==> config.mk <==
export PLATFORM = ihp-sg13g2
export DESIGN_NAME = vga_fb_arbiter
export DESIGN_NICKNAME = d
export VERILOG_FILES = /design/src/rtl/vga_fb_arbiter.sv
export SDC_FILE = /design/constraint.sdc
export NUM_CORES = 1
export LEC_CHECK = 0
export ABC_CLOCK_PERIOD_IN_PS = 1900
export BUFFER_PORTS_ARGS = -buffer_cell sg13g2_buf_2
export CAP_MARGIN = 20
export CORE_AREA = 18 18 271 148
export DETAILED_ROUTE_END_ITERATION = 8
export DIE_AREA = 0 0 289 166
export SYNTH_ARGS = -nofsm -noshare
export SYNTH_HDL_FRONTEND = slang
export SYNTH_SLANG_ARGS = --single-unit
==> constraint.sdc <==
create_clock -name clk -period 1.9 [get_ports clk]
set_input_delay 0.38 -clock clk [delete_from_list [all_inputs] [get_ports clk]]
set_output_delay 0.38 -clock clk [all_outputs]
set_load 0.005 [all_outputs]
==> src/rtl/vga_fb_arbiter.sv <==
// Arbitrates one single-port frame-buffer RAM between VGA scan-out prefetch and a pixel writer.
// Defining VGA_FB_ARBITER_STATS_EN adds writer-stall and underflow statistics counters.
module vga_fb_arbiter #(
    parameter int unsigned AW         = 17,
    parameter int unsigned NPIX       = 76800,
    parameter int unsigned DW         = 12,
    parameter int unsigned FIFO_DEPTH = 8,
    parameter int unsigned LOW_WATER  = 4
) (
    input  logic          clk,
    input  logic          clr_n,
    input  logic          frame_start,
    input  logic          pixel_en,
    output logic [DW-1:0] pix_rgb,
    input  logic          wr_req,
    input  logic [AW-1:0] wr_addr,
    input  logic [DW-1:0] wr_data,
    output logic          wr_gnt,
    output logic [AW-1:0] mem_addr,
    output logic          mem_we,
    output logic [DW-1:0] mem_wdata,
    input  logic [DW-1:0] mem_rdata,
    output logic          underflow
`ifdef VGA_FB_ARBITER_STATS_EN
    ,
    output logic [15:0]   stat_wr_stall,
    output logic [7:0]    stat_underflows
`endif
);

    localparam int unsigned PW = $clog2(FIFO_DEPTH);
    localparam int unsigned LW = PW + 1;

    typedef enum logic [1:0] {
        S_IDLE  = 2'd0,
        S_PRIME = 2'd1,
        S_RUN   = 2'd2,
        S_DONE  = 2'd3
    } state_e;

    state_e        state_q, state_d;
    logic [DW-1:0] fifo_q [FIFO_DEPTH];
    logic [DW-1:0] fifo_d [FIFO_DEPTH];
    logic [PW-1:0] wr_ptr_q, wr_ptr_d;
    logic [PW-1:0] rd_ptr_q, rd_ptr_d;
    logic [LW-1:0] level_q, level_d;
    logic [AW-1:0] rd_addr_q, rd_addr_d;
    logic          inflight_q, inflight_d;
    logic [DW-1:0] pix_q, pix_d;
    logic          uf_q, uf_d;

    logic [LW-1:0] occ_c;
    logic [LW-1:0] occ_next_c;
    logic          eligible_c;
    logic          rd_gnt_c;
    logic          wr_gnt_c;
    logic          push_c;
    logic          pop_c;
    logic          pop_hit_c;
    logic          pop_empty_c;
    logic          last_rd_c;

    // One grant per cycle; occupancy counts the read still in flight so the FIFO cannot overflow.
    always_comb begin
        occ_c      = level_q + LW'(inflight_q);
        eligible_c = (occ_c < LW'(FIFO_DEPTH)) && (rd_addr_q < AW'(NPIX));
        rd_gnt_c   = 1'b0;
        wr_gnt_c   = 1'b0;
        if (clr_n) begin
            case (state_q)
                S_IDLE, S_DONE: wr_gnt_c = wr_req;
                S_PRIME: begin
                    if (eligible_c) rd_gnt_c = 1'b1;
                    else            wr_gnt_c = wr_req;
                end
                S_RUN: begin
                    if (eligible_c && (occ_c < LW'(LOW_WATER))) rd_gnt_c = 1'b1;
                    else if (wr_req)                             wr_gnt_c = 1'b1;
                    else if (eligible_c)                         rd_gnt_c = 1'b1;
                end
                default: ;
            endcase
        end
    end

    assign wr_gnt    = wr_gnt_c;
    assign mem_we    = wr_gnt_c;
    assign mem_addr  = rd_gnt_c ? rd_addr_q : (wr_gnt_c ? wr_addr : '0);
    assign mem_wdata = wr_data;

    // FIFO, read pointer and state sequencing; frame_start overrides with a flush.
    always_comb begin
        state_d    = state_q;
        fifo_d     = fifo_q;
        wr_ptr_d   = wr_ptr_q;
        rd_ptr_d   = rd_ptr_q;
        rd_addr_d  = rd_addr_q;
        pix_d      = pix_q;
        uf_d       = uf_q;
        inflight_d = rd_gnt_c;

        push_c      = inflight_q && !frame_start;
        pop_c       = pixel_en && !frame_start;
        pop_hit_c   = pop_c && (level_q != '0);
        pop_empty_c = pop_c && (level_q == '0);
        last_rd_c   = rd_gnt_c && (rd_addr_q == AW'(NPIX - 1));

        if (rd_gnt_c) rd_addr_d = rd_addr_q + AW'(1);
        if (push_c) begin
            fifo_d[wr_ptr_q] = mem_rdata;
            wr_ptr_d         = wr_ptr_q + PW'(1);
        end
        if (pop_hit_c) begin
            pix_d    = fifo_q[rd_ptr_q];
            rd_ptr_d = rd_ptr_q + PW'(1);
        end else if (pop_empty_c) begin
            pix_d = '0;
            uf_d  = 1'b1;
        end
        level_d    = level_q + LW'(push_c) - LW'(pop_hit_c);
        occ_next_c = level_d + LW'(inflight_d);

        case (state_q)
            S_PRIME: if (occ_next_c == LW'(FIFO_DEPTH)) state_d = S_RUN;
            S_RUN:   if (last_rd_c) state_d = S_DONE;
            default: ;
        endcase

        if (frame_start) begin
            state_d    = S_PRIME;
            wr_ptr_d   = '0;
            rd_ptr_d   = '0;
            level_d    = '0;
            rd_addr_d  = '0;
            inflight_d = 1'b0;
            if (pixel_en) pix_d = '0;
        end
    end

    always_ff @(posedge clk) begin
        if (!clr_n) begin
            state_q    <= S_IDLE;
            wr_ptr_q   <= '0;
            rd_ptr_q   <= '0;
            level_q    <= '0;
            rd_addr_q  <= '0;
            inflight_q <= 1'b0;
            pix_q      <= '0;
            uf_q       <= 1'b0;
        end else begin
            state_q    <= state_d;
            wr_ptr_q   <= wr_ptr_d;
            rd_ptr_q   <= rd_ptr_d;
            level_q    <= level_d;
            rd_addr_q  <= rd_addr_d;
            inflight_q <= inflight_d;
            pix_q      <= pix_d;
            uf_q       <= uf_d;
        end
    end

    // Storage only; stale entries are never observed because level gates every pop.
    always_ff @(posedge clk) begin
        fifo_q <= fifo_d;
    end

    assign pix_rgb   = pix_q;
    assign underflow = uf_q;

`ifdef VGA_FB_ARBITER_STATS_EN
    logic [15:0] stall_q, stall_d;
    logic [7:0]  ufcnt_q, ufcnt_d;

    // Saturating counters, cleared at each frame start.
    always_comb begin
        stall_d = stall_q;
        ufcnt_d = ufcnt_q;
        if (frame_start) begin
            stall_d = '0;
            ufcnt_d = '0;
        end else begin
            if (wr_req && !wr_gnt_c && (stall_q != '1)) stall_d = stall_q + 16'd1;
            if (pop_empty_c && (ufcnt_q != '1))         ufcnt_d = ufcnt_q + 8'd1;
        end
    end

    always_ff @(posedge clk) begin
        if (!clr_n) begin
            stall_q <= '0;
            ufcnt_q <= '0;
        end else begin
            stall_q <= stall_d;
            ufcnt_q <= ufcnt_d;
        end
    end

    assign stat_wr_stall   = stall_q;
    assign stat_underflows = ufcnt_q;
`endif

endmodule
==> ihp-sg13g2_excerpts/config.mk <==
# Some lines of ihp-sg13g2/config.mk
# The design's config.mk overrides what is set with ?=.
export DONT_USE_CELLS += \
sg13g2_lgcp_1 \
sg13g2_sighold \
sg13g2_slgcp_1 \
sg13g2_dfrbp_2
export CORE_MARGIN ?= 17.5
export PLACE_DENSITY ?= 0.65
export MIN_ROUTING_LAYER    ?= Metal2
export MAX_ROUTING_LAYER    ?= Metal5
==> ihp-sg13g2_excerpts/tech.lef <==
# Some lines of ihp-sg13g2/lef/sg13g2_tech.lef
LAYER Metal2
  TYPE ROUTING ;
  DIRECTION VERTICAL ;
  PITCH 0.48 ;
  WIDTH 0.20 ;
END Metal2
LAYER Metal3
  TYPE ROUTING ;
  DIRECTION HORIZONTAL ;
  PITCH 0.42 ;
  WIDTH 0.20 ;
END Metal3
LAYER Metal4
  TYPE ROUTING ;
  DIRECTION VERTICAL ;
  PITCH 0.48 ;
  WIDTH 0.20 ;
END Metal4
LAYER Metal5
  TYPE ROUTING ;
  DIRECTION HORIZONTAL ;
  PITCH 0.42 ;
  WIDTH 0.20 ;
END Metal5
# Some lines of ihp-sg13g2/lef/sg13g2_stdcell.lef
SITE CoreSite
  CLASS CORE ;
  SIZE 0.48 BY 3.78 ;
END CoreSite
==> ihp-sg13g2_excerpts/setRC.tcl <==
# Some lines of ihp-sg13g2/setRC.tcl
# kohm/um and pF/um, for estimates until the routed wires are extracted.
set_layer_rc -layer Metal2 -resistance 2.53519E-03 -capacitance 1.69121E-04
set_layer_rc -layer Metal3 -resistance 1.54329E-03 -capacitance 1.82832E-04
set_layer_rc -layer Metal4 -resistance 6.31424E-04 -capacitance 1.66454E-04
set_layer_rc -layer Metal5 -resistance 6.84051E-04 -capacitance 8.57431E-05
set_wire_rc -signal -resistance 2.07259E-03 -capacitance 1.73072E-04
set_wire_rc -clock -resistance 2.48603E-03 -capacitance 1.44812E-04
==> ihp-sg13g2_excerpts/cells.lib <==
/* Parts of the Liberty data used for synthesis and timing (excerpt, values as in the source).
   Cells: for some kinds of gate, the type with the most total area after synthesis of the first
   run. Some cells of the worst setup path after layout of the first run are included. Some of that
   path's arcs have their delay table, in full. Of an arc's conditions, only those that set its
   delay on the path are kept. Further tables are examples, with their first few index points only.
   Everything else is left out. */
/* ihp-sg13g2/lib/sg13g2_stdcell_typ_1p20V_25C.lib */
library (sg13g2_stdcell_typ_1p20V_25C) {
  delay_model : table_lookup;
  capacitive_load_unit (1,pf);
  leakage_power_unit : "1pW";
  time_unit : "1ns";
  voltage_unit : "1V";
  nom_temperature : 25;
  nom_voltage : 1.2;
  operating_conditions (sg13g2_stdcell_typ_1p20V_25C) {
    process : 1;
    temperature : 25;
    voltage : 1.2;
  }
  lu_table_template (TIMING_DELAY_7x7ds1) {
    variable_1 : input_net_transition;
    variable_2 : total_output_net_capacitance;
  }
  power_lut_template (passive_POWER_7x1ds1) {
    variable_1 : input_transition_time;
  }
  cell (sg13g2_a22oi_1) {
    area : 10.8486;
    cell_leakage_power : 138.865;
    pin (Y) {
      direction : "output";
      function : "!((A1*A2)+(B1*B2))";
    }
    pin (A1) {
      direction : "input";
      capacitance : 0.00310361;
    }
    pin (A2) {
      direction : "input";
      capacitance : 0.00309569;
    }
    pin (B1) {
      direction : "input";
      capacitance : 0.00303787;
    }
    pin (B2) {
      direction : "input";
      capacitance : 0.00301539;
    }
  }
  cell (sg13g2_buf_1) {
    area : 7.2576;
    cell_leakage_power : 110.317;
    pin (X) {
      direction : "output";
      function : "A";
    }
    pin (A) {
      direction : "input";
      capacitance : 0.00226339;
    }
  }
  cell (sg13g2_dfrbpq_1) {
    area : 48.9888;
    cell_leakage_power : 510.516;
    pin (Q) {
      direction : "output";
      function : "IQ";
    }
    pin (CLK) {
      direction : "input";
      capacitance : 0.00276968;
      internal_power () {
        rise_power (passive_POWER_7x1ds1) {
          index_1 ("0.0186, 0.0966");
          values ( \
            "0.0110468, 0.0106605" \
          );
        }
      }
    }
    pin (D) {
      direction : "input";
      capacitance : 0.00141962;
    }
    pin (RESET_B) {
      direction : "input";
      capacitance : 0.00508666;
    }
    ff (IQ,IQN) {
      clear : "RESET_B'";
      clocked_on : "CLK";
      next_state : "D";
    }
  }
  cell (sg13g2_dfrbpq_2) {
    area : 50.8032;
    pin (Q) {
      direction : "output";
      function : "IQ";
      timing () {
        related_pin : "CLK";
        timing_sense : non_unate;
        timing_type : rising_edge;
        cell_rise (TIMING_DELAY_7x7ds1) {
          index_1 ("0.0186, 0.0966, 0.174, 0.3294, 0.6408, 1.263, 2.5074");
          index_2 ("0.001, 0.0468, 0.078, 0.1296, 0.216, 0.36, 0.6");
          values ( \
            "0.167479, 0.239245, 0.282804, 0.354412, 0.474129, 0.673521, 1.006", \
            "0.205028, 0.276785, 0.320311, 0.392013, 0.511729, 0.711206, 1.04357", \
            "0.230715, 0.302456, 0.345941, 0.417511, 0.537241, 0.736556, 1.0695", \
            "0.269105, 0.340814, 0.384362, 0.455974, 0.575667, 0.774967, 1.10725", \
            "0.3243, 0.396061, 0.439583, 0.511148, 0.630938, 0.830225, 1.16242", \
            "0.400433, 0.47233, 0.515871, 0.587529, 0.707205, 0.906748, 1.23883", \
            "0.502744, 0.575123, 0.618683, 0.690349, 0.810033, 1.00941, 1.34157" \
          );
        }
      }
    }
    pin (CLK) {
      direction : "input";
      capacitance : 0.00277906;
    }
    pin (D) {
      direction : "input";
      capacitance : 0.00142328;
    }
    pin (RESET_B) {
      direction : "input";
      capacitance : 0.00513072;
    }
    ff (IQ,IQN) {
      clear : "RESET_B'";
      clocked_on : "CLK";
      next_state : "D";
    }
  }
  cell (sg13g2_inv_1) {
    area : 5.4432;
    pin (Y) {
      direction : "output";
      function : "!(A)";
      timing () {
        related_pin : "A";
        timing_sense : negative_unate;
        timing_type : combinational;
        cell_rise (TIMING_DELAY_7x7ds1) {
          index_1 ("0.0186, 0.0966, 0.174, 0.3294, 0.6408, 1.263, 2.5074");
          index_2 ("0.001, 0.0234, 0.039, 0.0648, 0.108, 0.18, 0.3");
          values ( \
            "0.0205647, 0.0848969, 0.128137, 0.199515, 0.318905, 0.518173, 0.849492", \
            "0.0398334, 0.127379, 0.172342, 0.243951, 0.363448, 0.563548, 0.894211", \
            "0.0494593, 0.16103, 0.211237, 0.285953, 0.405855, 0.604919, 0.93662", \
            "0.06145, 0.213087, 0.276414, 0.363301, 0.491278, 0.693125, 1.02497", \
            "0.0755205, 0.288689, 0.374069, 0.487653, 0.64212, 0.86334, 1.20383", \
            "0.0904964, 0.386189, 0.508826, 0.663145, 0.869187, 1.1435, 1.52963", \
            "0.103076, 0.507299, 0.680755, 0.904929, 1.19043, 1.56201, 2.05537" \
          );
        }
      }
    }
    pin (A) {
      direction : "input";
      capacitance : 0.00286745;
    }
  }
  cell (sg13g2_mux2_1) {
    area : 18.144;
    cell_leakage_power : 246.339;
    pin (X) {
      direction : "output";
      function : "(!S*A0)+(S*A1)";
    }
    pin (A0) {
      direction : "input";
      capacitance : 0.00278055;
    }
    pin (A1) {
      direction : "input";
      capacitance : 0.00288461;
    }
    pin (S) {
      direction : "input";
      capacitance : 0.00505031;
    }
  }
  cell (sg13g2_nor2_1) {
    area : 7.2576;
    cell_leakage_power : 82.9235;
    pin (Y) {
      direction : "output";
      function : "!(A+B)";
    }
    pin (A) {
      direction : "input";
      capacitance : 0.00304068;
    }
    pin (B) {
      direction : "input";
      capacitance : 0.00291906;
    }
  }
  cell (sg13g2_xnor2_1) {
    area : 14.5152;
    pin (Y) {
      direction : "output";
      function : "!(A^B)";
      timing () {
        related_pin : "B";
        timing_sense : positive_unate;
        timing_type : combinational;
        when : "A";
        cell_fall (TIMING_DELAY_7x7ds1) {
          index_1 ("0.0186, 0.0966, 0.174, 0.3294, 0.6408, 1.263, 2.5074");
          index_2 ("0.001, 0.0234, 0.039, 0.0648, 0.108, 0.18, 0.3");
          values ( \
            "0.0719399, 0.16319, 0.226812, 0.332832, 0.510714, 0.807499, 1.30246", \
            "0.103958, 0.197621, 0.261463, 0.36738, 0.544958, 0.841922, 1.3369", \
            "0.124748, 0.219568, 0.283388, 0.389361, 0.566959, 0.863857, 1.35867", \
            "0.154555, 0.252014, 0.315671, 0.421833, 0.598694, 0.895938, 1.39053", \
            "0.19492, 0.296388, 0.360298, 0.466335, 0.643191, 0.939194, 1.43381", \
            "0.244924, 0.354675, 0.419307, 0.524735, 0.701758, 0.997893, 1.49123", \
            "0.304219, 0.432399, 0.497355, 0.60497, 0.782212, 1.07803, 1.5721" \
          );
        }
      }
    }
    pin (A) {
      direction : "input";
      capacitance : 0.00562179;
    }
    pin (B) {
      direction : "input";
      capacitance : 0.00508831;
    }
  }
}
-- Word level (Yosys, flattened, before mapping)
Index checks and enable logic that the tools add are counted.
- register bits after elaboration: 139
- input bits: 46
- output and inout bits: 44
- logic and storage cells: 88
- $add $sub $neg: 7
- $lt $le $gt $ge: 6
- eq/ne operators: 9
- mux-type cells: 26
- bitwise operators: 4
- reductions and logical operators: 19
- operators with widths (kind ; count):
    96-bit bitwise mux ; 1
    12-bit 2-to-1 mux ; 7
    12-bit binary-select mux with 3-bit select ; 1
    12-bit demux with 3-bit select ; 1
    17-bit 2-to-1 mux ; 2
    17-bit by 1-bit adder with 17-bit output (second input constant) ; 1
    17-bit equality test (second input constant) ; 1
    17-bit less-than comparator (second input constant) ; 1
    4-bit by 1-bit adder with 4-bit output ; 3
    1-bit 2-to-1 mux ; 9
    4-bit greater-or-equal comparator (second input constant) ; 2
    1-bit logical AND ; 8
    3-bit inverter with 4-bit output ; 2
    3-bit by 1-bit adder with 3-bit output (second input constant) ; 2
    3-bit != test (second input constant) ; 2
    3-bit AND reduction ; 2
    2-bit equality test (second input constant) ; 2
    4-bit equality test (second input constant) ; 1
    4-bit logical NOT ; 1
    4-bit by 1-bit less-than comparator with 1-bit output (second input constant) ; 1
    4-bit by 3-bit less-than comparator with 1-bit output (second input constant) ; 1
    4-bit less-than comparator (second input constant) ; 1
    2-bit 2-to-1 mux ; 2
    2-bit != test (second input constant) ; 2
    other kinds (13) ; 15

-- Logic depth before layout (Yosys ltp)
Gate-level depths: netlist of the first run.
- word-level depth: 13
- depth in mapped cells: 10
- mapped depth without buffers: 6

-- Worst setup path before layout of the first run
No wires, ideal clock.
- path kind: register -> output
- start point: register level_q[1]
- end point: output mem_addr[14]
- data arrival time: 1.106 ns
- required time: 1.520 ns
- path slack: 0.414 ns
- stages on the path, launching flop included: 11
- cell sequence: dfrbpq_1 > buf_8 > nand4_1 > xnor2_1 > or4_1 > buf_4 > nor2_1 > buf_4 > buf_8 > a22oi_1 > inv_1
- word-level cells in the longest chain between the ends: 9
- elaborated cells between the ends (all ways): 16
- classes of those cells: add/sub: 1; order compare: 2; mux: 11; reduce/logical: 2
- ends and longest elaborated chain (element ; RTL line ; text):
    start, declared ; 46 ; logic [LW-1:0] level_q, level_d;
    start signal, assigned ; 154 ; level_q <= level_d;
    4-bit by 1-bit adder with 4-bit output (*) ; 65 ; occ_c = level_q + LW'(inflight_q);
    4-bit less-than comparator ; 66 ; eligible_c = (occ_c < LW'(FIFO_DEPTH)) && (rd_addr_q < AW'(NPIX));
    1-bit logical AND ; 66 ;
    1-bit 2-to-1 mux or 1-bit logical AND (tied branches) ; 73, 79, 77 ;
    1-bit 2-to-1 mux, on equally long branches ; 78, 77 ;
    1-bit 2-to-1 mux or 1-bit one-hot mux with 3 select lines (tied branches) ; 77, 70 ;
    1-bit one-hot mux with 2 select lines or 1-bit 2-to-1 mux (tied branches) ; 70, 69 ;
    1-bit 2-to-1 mux or 17-bit 2-to-1 mux (tied branches) ; 69, 88 ;
    17-bit 2-to-1 mux (*) ; 88 ; assign mem_addr = rd_gnt_c ? rd_addr_q : (wr_gnt_c ? wr_addr : '0);
    end, declared ; 19 ; output logic [AW-1:0] mem_addr,
Every way passes the cells marked *; elsewhere a longest branch is shown, timed or not.

-- Final worst setup path of the first run
- start point: register inflight_q
- end point: output mem_addr[3]
- word-level cells in the longest chain between the ends: 9
- elaborated cells between the ends (all ways): 16
- classes of those cells: add/sub: 1; order compare: 2; mux: 11; reduce/logical: 2
- ends and longest elaborated chain (element ; RTL line ; text):
    start, declared ; 48 ; logic inflight_q, inflight_d;
    start signal, assigned ; 156 ; inflight_q <= inflight_d;
    4-bit by 1-bit adder with 4-bit output (*) ; 65 ;
    4-bit less-than comparator ; 66 ;
    1-bit logical AND ; 66 ;
    1-bit 2-to-1 mux or 1-bit logical AND (tied branches) ; 73, 79, 77 ;
    1-bit 2-to-1 mux, on equally long branches ; 78, 77 ;
    1-bit 2-to-1 mux or 1-bit one-hot mux with 3 select lines (tied branches) ; 77, 70 ;
    1-bit one-hot mux with 2 select lines or 1-bit 2-to-1 mux (tied branches) ; 70, 69 ;
    1-bit 2-to-1 mux or 17-bit 2-to-1 mux (tied branches) ; 69, 88 ;
    17-bit 2-to-1 mux (*) ; 88 ;
Marks and branches as above.

-- The excerpt's cells in the synthesized netlist of the first run
- cells by type (library cell ; count ; area (um^2)):
    dfrbpq_1 ; 139 ; 6809.4
    mux2_1 ; 109 ; 1977.7
    nor2_1 ; 53 ; 384.7
    a22oi_1 ; 31 ; 336.3
    buf_1 ; 42 ; 304.8
    xnor2_1 ; 20 ; 290.3
    inv_1 ; 32 ; 174.2
    other types (28) ; 161 ; 2405.9
    all cells ; 587 ; 12683.3

-- Cell delays on the worst setup path of the routed design of the first run
Loads are pin plus wire capacitance. Wire resistance can move a delay away from a plain table lookup.
- path kind: register -> output
- launch clock arrival: 0.3640 ns
- arcs (library cell ; pins ; transitions ; wire delay to the input (ns) ; input transition (ns) ; fanout ; load capacitance (pF) ; cell delay (ns)):
    dfrbpq_2 ; CLK -> Q ; rise -> rise ; 0.0000 ; 0.0252 ; 3 ; 0.0167 ; 0.1951
    nand4_1 ; D -> Y ; rise -> fall ; 0.0004 ; 0.0466 ; 1 ; 0.0069 ; 0.1394
    xnor2_1 ; B -> Y ; fall -> fall ; 0.0001 ; 0.1132 ; 2 ; 0.0076 ; 0.1361
    or4_1 ; D -> X ; fall -> fall ; 0.0001 ; 0.0641 ; 2 ; 0.0078 ; 0.1821
    buf_1 ; A -> X ; fall -> fall ; 0.0000 ; 0.0554 ; 1 ; 0.0083 ; 0.0863
    nor2_2 ; B -> Y ; fall -> rise ; 0.0001 ; 0.0354 ; 3 ; 0.0243 ; 0.1091
    buf_8 ; A -> X ; rise -> rise ; 0.0003 ; 0.1167 ; 8 ; 0.0384 ; 0.1148
    a22oi_1 ; B2 -> Y ; rise -> fall ; 0.0009 ; 0.0355 ; 1 ; 0.0064 ; 0.0636
    inv_1 ; A -> Y ; fall -> rise ; 0.0001 ; 0.0678 ; 1 ; 0.0037 ; 0.0422
    buf_2 ; A -> X ; rise -> rise ; 0.0000 ; 0.0324 ; 1 ; 0.0090 ; 0.0750
- data arrival time: 1.5097 ns
- required time: 1.5200 ns
- path slack: 0.0103 ns

==> summary.md, run 1 <==
| Metric | Value |
|---|---|
| Area occupied by multi-input gates | `approximately 5000 µm²` |
| Avg WL per Cell | `26.7 µm` |
| WP data required | `approximately 1.5 ns` |
| Maximum clock frequency | `529 MHz` |
| Clock Pin Slew Worst Setup and Hold Paths | `roughly 0.03 ns` |
| I/O Pins | `90` |
| Post-DP Area | `approximately 14000 µm²` |
| Yosys warnings | `1` |
| WL final | `roughly 23000 µm` |
| Skew final | `0.00769 ns` |
| Remaining Overflow, GRT | `0` |
| MaxCap Viol Count | `0` |
| DRT antenna net count | `0` |
| Placement Setup Slack | `around 0.21 ns` |
| Number of placement rows | `34` |
| Hold Crit Class | `primary input to flip-flop` |
| Most frequent cells in the layout | `139 x tiehi, 136 x dfrbpq_1, 109 x mux2_1` |
| Layout Nets | `about 890` |
| WS Path Type | `flip-flop to output port` |
| Gr usage total | `approximately 6.4%` |
| Metal2 WL | `10700 µm` |
| Status | `complete, but fails checks` |
| Worst-path maximum fanout | `8` |
| Antenna Cells | `0` |
| Initial antenna violation count | `0` |
| Drt via density | `approximately 5.5` |
| Setup TNS | `0 ns` |
| Wire length on Metal3 | `roughly 12000 µm` |
| Final core occ | `about half` |
| Post-synthesis cell area | `roughly 13000 µm²` |
| Pwr Density | `507 nW/µm²` |
| Final setup vio count | `0` |
| Dpl hpwl | `roughly 17000 µm` |
| Ys flop type | `dfrbpq_1` |
| Worst-margin pin slew | `approximately 0.37 ns` |
| CP arrival | `about 1.5 ns` |
| Syn Inst Count | `between 500 and 600` |
| Placer Congestion | `0.452` |
| Die area | `between 40000 and 50000 µm²` |
| Min Hold Slack | `~0.2 ns` |
| Register area | `roughly 6800 µm²` |
| Synth Area per Inst | `roughly 22 µm²` |
| Longest Clk Path Bufs | `3` |
| Vias in the first global route | `between 5000 and 6000` |
| Hold Fails Final Rpt | `0` |
| Startpoint Class | `flip-flop` |
| Violated checks | `max-fanout violations` |
| Post-route cell area | `between 15000 and 20000 µm²` |
| Root Driver | `buf_8` |
| Static leakage | `about 1100 nW` |
| Crit path capture type | `output port` |
| DR DRC count | `0` |
| # fillers | `about 1800` |
| Setup ws final | `~0.01 ns` |
| DIE WIDTH | `289 µm` |
| Yosys cell types | `35` |
| Max-fanout violation count | `1` |
| Tap Cells | `0` |
| DR iter-0 viols | `160` |
| Drt first pass iters | `4` |
| Yosys reg bits | `139` |
| Peak VDD IR | `approximately 6 mV` |
| Clock insertion delay at the later pin of the skew report | `around 0.37 ns` |
| Die span in y | `166 µm` |
| Layout area overhead | `24.6%` |
| RSZ-0062 raised after global routing | `true` |
| Core Region | `~32000 µm²` |
| Sink Count | `between 100 and 150` |
| Maximum number of pins on one net before global-route repair | `17` |
| Number of buffers created by CTS | `slightly below 50` |
| Most common cell after layout, fill and taps aside | `tiehi` |
| Headroom to the max-slew limit | `85.3%` |
| Routed wl Metal4 | `about 340 µm` |
| CTS tree | `done` |
| Max Transition Viols Final | `0` |
| Fraction of layout cells with a size suffix above 1 | `between 15 and 20%` |
| DR vias | `4700` |
| Fin crit share | `roughly 99%` |
| Initial Util | `approximately two fifths` |
| Sequential share of the synthesized area | `53.7%` |
| IO buf count | `65` |
| First-pass GRT wire length | `between 30000 and 40000 µm` |
| Final min period | `roughly 1.9 ns` |
| Htree depth | `5` |
[report_power, final]
| group | switching, W | internal, W |
|---|---|---|
| logic | 0.000156 | 0.000174 |
| registers | 0.0000294 | 0.00408 |
| clock network | 0.00107 | 0.00251 |
[state kept, by name (all words and copies together), names as in the netlist]
signal	cells
fifo_q	96
rd_addr_q	17
pix_rgb	12
level_q	4
rd_ptr_q	3
wr_ptr_q	3
state_q	2
inflight_q	1
underflow	1
[metal layers]
| metal | track usage (%) | vias to the layer above | share of wire (%) |
|---|---|---|---|
| Metal1 | - | 2557 | - |
| Metal4 | 0.0270 | 0 | 1.5 |
| Metal2 | 13.6 | 2092 | 47 |
| Metal3 | 12.1 | 51 | 51 |
| Metal5 | 0 | - | 0 |
[worst paths after layout]
path / slack (ns) / to / cells past startpoint / startpoint
min reg2reg: 0.31 / fifo_q[72] / 1 / fifo_q[72]
min: 0.20 / underflow / 3 / clr_n
max: 0.01 / mem_addr[3] / 9 / inflight_q
max reg2reg: 0.11 / rd_addr_q[1] / 17 / inflight_q
[area by class of cell]
| cell class | count | share of cell area [%] |
|---|---|---|
| multi-input cells | 344 | 32.0 |
| clock buffers | 49 | 9.51 |
| repair buffers | 136 | 7.53 |
| flip-flops and latches | 139 | 43.1 |
| inverters | 32 | 1.11 |
| tie cells | 139 | 6.38 |
| clock inverters | 11 | 0.379 |
[worst max-delay path, stage by stage, from the launching register on]
cell      delay, ns
dfrbpq_2       0.20
nand4_1        0.14
xnor2_1        0.14
or4_1          0.18
buf_1          0.09
nor2_2         0.11
buf_8          0.11
a22oi_1        0.06
inv_1          0.04
buf_2          0.07
[timing repair]
action	in CTS	in global routing
gates resized for setup	13	12
pin swaps	13	7
setup buffers	16	2
setup endpoints to repair	17	20
hold buffers	0	0
[per-stage QoR]
stage / power, W / std cells
finish: 0.00802 / 850
global route: 0.00827 / 850
CTS: 0.00807 / 849
detailed placement: 0.00446 / 773
global placement: 0.00445 / 773
floorplan: 0.00437 / 725
[synthesized netlist by cell type, types with 3 or more instances]
master,count,area share [%]
buf_1,42,2.4
nand2_1,10,0.57
nor3_1,16,1.1
buf_8,4,0.74
xor2_1,7,0.80
nand3_1,7,0.50
mux4_1,24,7.2
a21oi_1,7,0.50
or4_1,5,0.57
buf_4,7,0.80
nand4_1,3,0.26
xnor2_1,20,2.3
o21ai_1,8,0.57
nand3b_1,3,0.30
nor2_1,53,3.0
a22oi_1,31,2.7
and2_1,3,0.21
nand2b_1,8,0.57
a21o_1,5,0.50
inv_1,32,1.4
dfrbpq_1,139,54
buf_2,18,1.3
mux2_1,109,16
nor4_1,11,0.94
[cell families (layout without fill, tap and decap cells)]
family          after synthesis  count (layout)  share of synthesized area (%)
buf+inv                     103             228                           6.61
mux                         133             133                           22.8
compound gates               54              54                           4.57
flops                       139             139                           53.7
xor+xnor                     27              27                           3.09
simple gates                130             130                           9.18
other cells                   1             139                         0.0572
(Power assumes the default switching activity.)
==> inputs of run 2 (changes only) <==
ABC_CLOCK_PERIOD_IN_PS = 1800   (was 1900)
clock period = 1.8 ns   (was 1.9 ns; I/O delays follow)
==> summary.md, run 2 (same netlist as run 1, synthesis figures left out) <==
| Metric | Value |
|---|---|
| Dpl cells | `774` |
| Metal3 Resource Use GR | `12.2%` |
| DR DRC count | `0` |
| I/O Pins | `90` |
| Metal2 usage | `13.4%` |
| R2R depth | `7` |
| Initial antenna violation count | `0` |
| Longest Clk Path Bufs | `3` |
| Static leakage | `around 1100 nW` |
| Maximum number of pins on one net before global-route repair | `17` |
| Root Driver | `buf_8` |
| Max reg flops | `96` |
| First-pass GRT wire length | `35600 µm` |
| Worst-path maximum fanout | `7` |
| Violated checks | `max-fanout violations, negative setup slack` |
| Setup ws final | `-0.0127 ns` |
| Clock Pin Slew Worst Setup and Hold Paths | `0.03 ns` |
| Hold Fails Final Rpt | `0` |
| CTS tree | `done` |
| WP data required | `about 1.4 ns` |
| Final min period | `1.81 ns` |
| Min Hold Slack | `0.175 ns` |
| Most frequent cells in the layout | `139 x tiehi, 134 x dfrbpq_1, 109 x mux2_1` |
| DR vias | `4667` |
| Maximum clock frequency | `552 MHz` |
| DRT antenna net count | `0` |
| Max Transition Viols Final | `0` |
| DR iter-0 viols | `between 100 and 150` |
| Tap Cells | `0` |
| Most common cell after layout, fill and taps aside | `tiehi` |
| Cells along the critical path | `nand4_1 -> xnor2_1 -> or4_1 -> nor2_2 -> buf_2 -> a22oi_1 -> inv_1 -> buf_2` |
| Hold Crit Depth | `3` |
| Hold Crit Class | `primary input to flip-flop` |
| Largest Register | `fifo_q` |
| GR peak layer | `Metal2` |
| Pwr Density | `between 500 and 600 nW/µm²` |
| Remaining Overflow, GRT | `0` |
| Avg WL per Cell | `approximately 27 µm` |
| Number of placement rows | `34` |
| Max-fanout violation count | `1` |
| Die area | `around 48000 µm²` |
| Metal4 Use GR | `0.0270%` |
| Final setup vio count | `6` |
| Finished Layout Cells | `around 840` |
| Number of buffers and inverters on the critical path | `3` |
| Post-DP Area | `between 10000 and 15000 µm²` |
| Number of buffers created by CTS | `between 40 and 50` |
| WL final | `22700 µm` |
| Gr usage total | `about 6.4%` |
| Most used cell, CP | `buf_2` |
| Status | `complete, but fails checks` |
| Fin crit share | `101%` |
| Drt via density | `about 5.6` |
| Cell family with most CP delay | `simple AND/OR/NAND/NOR gates` |
| Final core occ | `between 40% and 50%` |
| Initial Util | `between 30 and 40%` |
| Core Region | `around 32000 µm²` |
| Clock insertion delay at the later pin of the skew report | `approximately 0.37 ns` |
| Placer Congestion | `~0.46` |
| Setup TNS | `-0.0394 ns` |
| WS Path Type | `flip-flop to output port` |
| MaxCap Viol Count | `0` |
| Drt first pass iters | `4` |
| Peak VDD IR | `around 5.4 mV` |
| Stages on the worst setup path | `8` |
| Headroom to the max-slew limit | `85.5%` |
| Worst-margin pin slew | `0.364 ns` |
| Htree depth | `5` |
| Vias in the first global route | `roughly 5300` |
| Skew final | `between 0.008 and 0.009 ns` |
| Fraction of layout cells with a size suffix above 1 | `18.0%` |
| DIE WIDTH | `a little under 300 µm` |
| Startpoint Class | `flip-flop` |
| CP arrival | `between 1 and 1.5 ns` |
| CP max-delay cell | `or4_1` |
| IO buf count | `between 60 and 70` |
| Dpl hpwl | `between 15000 and 20000 µm` |
| Antenna Cells | `0` |
| Crit path capture type | `output port` |
| # fillers | `1801` |
| RSZ-0062 raised after global routing | `true` |
| Post-route cell area | `around 16000 µm²` |
| Layout Nets | `about 880` |
| Layout area overhead | `24.1%` |
| Sink Count | `139` |
| Die span in y | `166 µm` |
| Worst path max stage delay | `about 0.2 ns` |
==> run 2: report_power, final <==
part           internal [W]  switching, W
sequential          0.00431     0.0000326
clock               0.00265       0.00112
combinational      0.000180      0.000162
total               0.00714       0.00132
==> run 2: final timing paths <==
kind | to | from | slack (ns)
worst max-delay path | mem_addr[10] | level_q[0] | -0.01
worst min register to register | fifo_q[38] | fifo_q[38] | 0.32
worst min-delay path | underflow | clr_n | 0.17
worst max register to register | fifo_q[60] | inflight_q | 0.11
==> run 2: metal layers <==
metal	routed length, µm	vias up
Metal1	-	2534
Metal2	10700	2093
Metal3	11800	40
Metal5	0	-
Metal4	148	0
==> run 2: worst register-to-register path, stage by stage, from the launching register on <==
cell      delay [ns]
dfrbpq_2        0.20
buf_1           0.10
buf_1           0.15
buf_1           0.18
nand3b_1        0.21
nor3_1          0.31
buf_4           0.24
mux2_1          0.18
==> run 2: timing repair <==
item                       4_1_cts  5_1_grt
gates cloned                     0        0
setup endpoints to repair       18       17
gates resized for setup         13        6
setup buffers                    1        3
hold buffers                     0        0
pin swaps                        0        3
==> run 2: area by class of cell <==
type                    instances  area, µm²  share of cell area [%]
flip-flops and latches        139       6820                    43.3
multi-input cells             344       5060                    32.2
clock buffers                  49       1500                    9.56
repair buffers                124       1110                    7.08
tie cells                     139       1010                    6.41
inverters                      32        174                    1.11
clock inverters                11       59.9                   0.380
==> run 2: stage by stage <==
stage	total power [W]	setup slack (ns)
after floorplan	0.00462	0.334
after global placement	0.00470	0.204
after detailed placement	0.00470	0.200
after CTS	0.00849	-0.0400
after global routing	0.00869	-0.105
final	0.00845	-0.0127
==> inputs of run 3 (changes only) <==
CORE_AREA = 18 18 207 191   (was 18 18 271 148)
DIE_AREA = 0 0 225 209   (was 0 0 289 166)
==> summary.md, run 3 (same netlist as run 1, synthesis figures left out) <==
| Metric | Value |
|---|---|
| IO buf count | `65` |
| Gr usage total | `about 6.3%` |
| Die area | `roughly 47000 µm²` |
| CP arrival | `1.48 ns` |
| Number of buffers created by CTS | `between 40 and 50` |
| Cell family with most CP delay | `simple AND/OR/NAND/NOR gates` |
| Initial antenna violation count | `0` |
| Headroom to the max-slew limit | `86.3%` |
| Longest Clk Path Bufs | `3` |
| Clock Pin Slew Worst Setup and Hold Paths | `around 0.03 ns` |
| Antenna Cells | `0` |
| Number of buffers and inverters on the critical path | `3` |
| WP data required | `roughly 1.4 ns` |
| Core Region | `~32000 µm²` |
| Fin crit share | `102%` |
| Dpl hpwl | `15700 µm` |
| Largest Register | `fifo_q` |
| Hold endpoint | `underflow` |
| Number of placement rows | `45` |
| Reg2Reg Setup Slack | `~0.12 ns` |
| Max-fanout violation count | `1` |
| Sink Count | `between 100 and 150` |
| WL final | `about 22000 µm` |
| Max Transition Viols Final | `0` |
| Layout Nets | `approximately 880` |
| Wire length on Metal3 | `between 9000 and 10000 µm` |
| Fraction of layout cells with a size suffix above 1 | `between 10% and 20%` |
| WS Path Type | `flip-flop to output port` |
| Final min period | `roughly 1.8 ns` |
| Most frequent cells in the layout | `139 x tiehi, 138 x dfrbpq_1, 109 x mux2_1` |
| RSZ-0062 raised after global routing | `true` |
| Skew final | `0.00519 ns` |
| Tap Cells | `0` |
| Layout area overhead | `24.8%` |
| Clock insertion delay at the later pin of the skew report | `between 0.3 and 0.4 ns` |
| Static leakage | `1120 nW` |
| Startpoint Class | `flip-flop` |
| Max reg flops | `96` |
| Cells along the critical path | `nand4_1 -> xnor2_1 -> or4_1 -> nor2_2 -> buf_8 -> a22oi_1 -> inv_1 -> buf_2` |
| DR iter-0 viols | `~160` |
| Remaining Overflow, GRT | `0` |
| Maximum clock frequency | `542 MHz` |
| Drt via density | `about 5.5` |
| Hold Crit Depth | `3` |
| Worst path max stage delay | `0.19 ns` |
| Worst-path maximum fanout | `8` |
| Drt first pass iters | `4` |
| Crit path capture type | `output port` |
| DRT antenna net count | `0` |
| Violated checks | `max-fanout violations, negative setup slack` |
| First-pass GRT wire length | `roughly 34000 µm` |
| Post-route cell area | `between 15000 and 20000 µm²` |
| CTS tree | `done` |
| I/O Pins | `90` |
| Placer Congestion | `0.451` |
| Hold Crit Class | `primary input to flip-flop` |
| Status | `complete, but fails checks` |
| R2R depth | `10` |
| Setup ws final | `-0.0449 ns` |
| CP max-delay cell | `dfrbpq_2` |
| Worst r2r dst | `rd_addr_q[7]` |
| Htree depth | `5` |
| Placement Setup Slack | `0.0926 ns` |
| Hold path start | `clr_n` |
| Worst r2r src | `level_q[0]` |
| Initial Util | `39.5%` |
| Pwr Density | `535 nW/µm²` |
| DR vias | `4671` |
| MaxCap Viol Count | `0` |
| Maximum number of pins on one net before global-route repair | `17` |
| Metal2 WL | `between 10000 and 15000 µm` |
| Post-DP Area | `between 10000 and 15000 µm²` |
| DR DRC count | `0` |
| Root Driver | `buf_8` |
| Most common cell after layout, fill and taps aside | `tiehi` |
| Worst-margin pin slew | `approximately 0.34 ns` |
| Avg WL per Cell | `26.1 µm` |
| DIE WIDTH | `between 200 and 250 µm` |
| Die span in y | `209 µm` |
| Final Power | `0.00847 W` |
| Final setup vio count | `17` |
| Vias in the first global route | `about 5000` |
| Routed wl Metal4 | `between 100 and 150 µm` |
| Hold Fails Final Rpt | `0` |
| Peak VDD IR | `roughly 19 mV` |
-- run 3: cell types whose count changed in the layout (fill, tap and decap cells not counted), moves of 2 or more --
cell and change:
buf_1 +11, buf_2 -6, buf_8 +5, dfrbpq_1 +4, dfrbpq_2 -4, buf_4 -2
-- run 3: repair_timing --
action / in CTS / in global routing
setup buffers: 6 / 1
hold buffers: 0 / 0
setup endpoints to repair: 19 / 19
gates resized for setup: 11 / 5
pin swaps: 14 / 1
-- run 3: final cells by class --
type / count / area, µm²
inverter: 32 / 174
clock buffer: 49 / 1500
fill: 1779 / 16300
tie: 139 / 1010
timing repair buffer: 132 / 1230
clock inverter: 11 / 59.9
multi-input combinational: 344 / 5050
sequential: 139 / 6810
-- run 3: routing by layer --
metal | track usage, % | vias to the layer above | part of all wire, %
Metal4 | 0.0463 | 0 | 0.48
Metal5 | 0 | - | 0
Metal3 | 10.2 | 22 | 44
Metal1 | - | 2563 | -
Metal2 | 15.6 | 2086 | 56
-- run 3: worst max-delay path by stage --
stage / from / end / slack (ns) / depth (start not counted)
after floorplan: level_q[1] / mem_addr[14] / 0.33 / 10
after global placement: clr_n / mem_addr[10] / 0.11 / 8
after detailed placement: clr_n / mem_addr[11] / 0.09 / 8
after CTS: level_q[0] / mem_addr[4] / -0.05 / 8
after global routing: level_q[0] / mem_addr[4] / -0.14 / 8
final: level_q[0] / mem_addr[4] / -0.04 / 8
-- run 3: tightest hold or removal path, cell delays in order --
cell     delay [ns]
buf_2          0.07
o21ai_1        0.04
inv_1          0.03
-- run 3: per-stage QoR --
step,setup TNS [ns],cells,hold slack [ns],util (%)
global route,-2.18,846,0.161,49.3
global placement,0,779,0.308,43.9
floorplan,0,725,0.299,-
CTS,-0.623,845,0.158,49.2
finish,-0.326,846,0.170,49.3
detailed placement,0,779,0.310,43.9
-- run 3: report_power, final --
part | internal [W] | switching [W]
clock | 0.00265 | 0.00113
combinational | 0.000190 | 0.000165
sequential | 0.00430 | 0.0000299
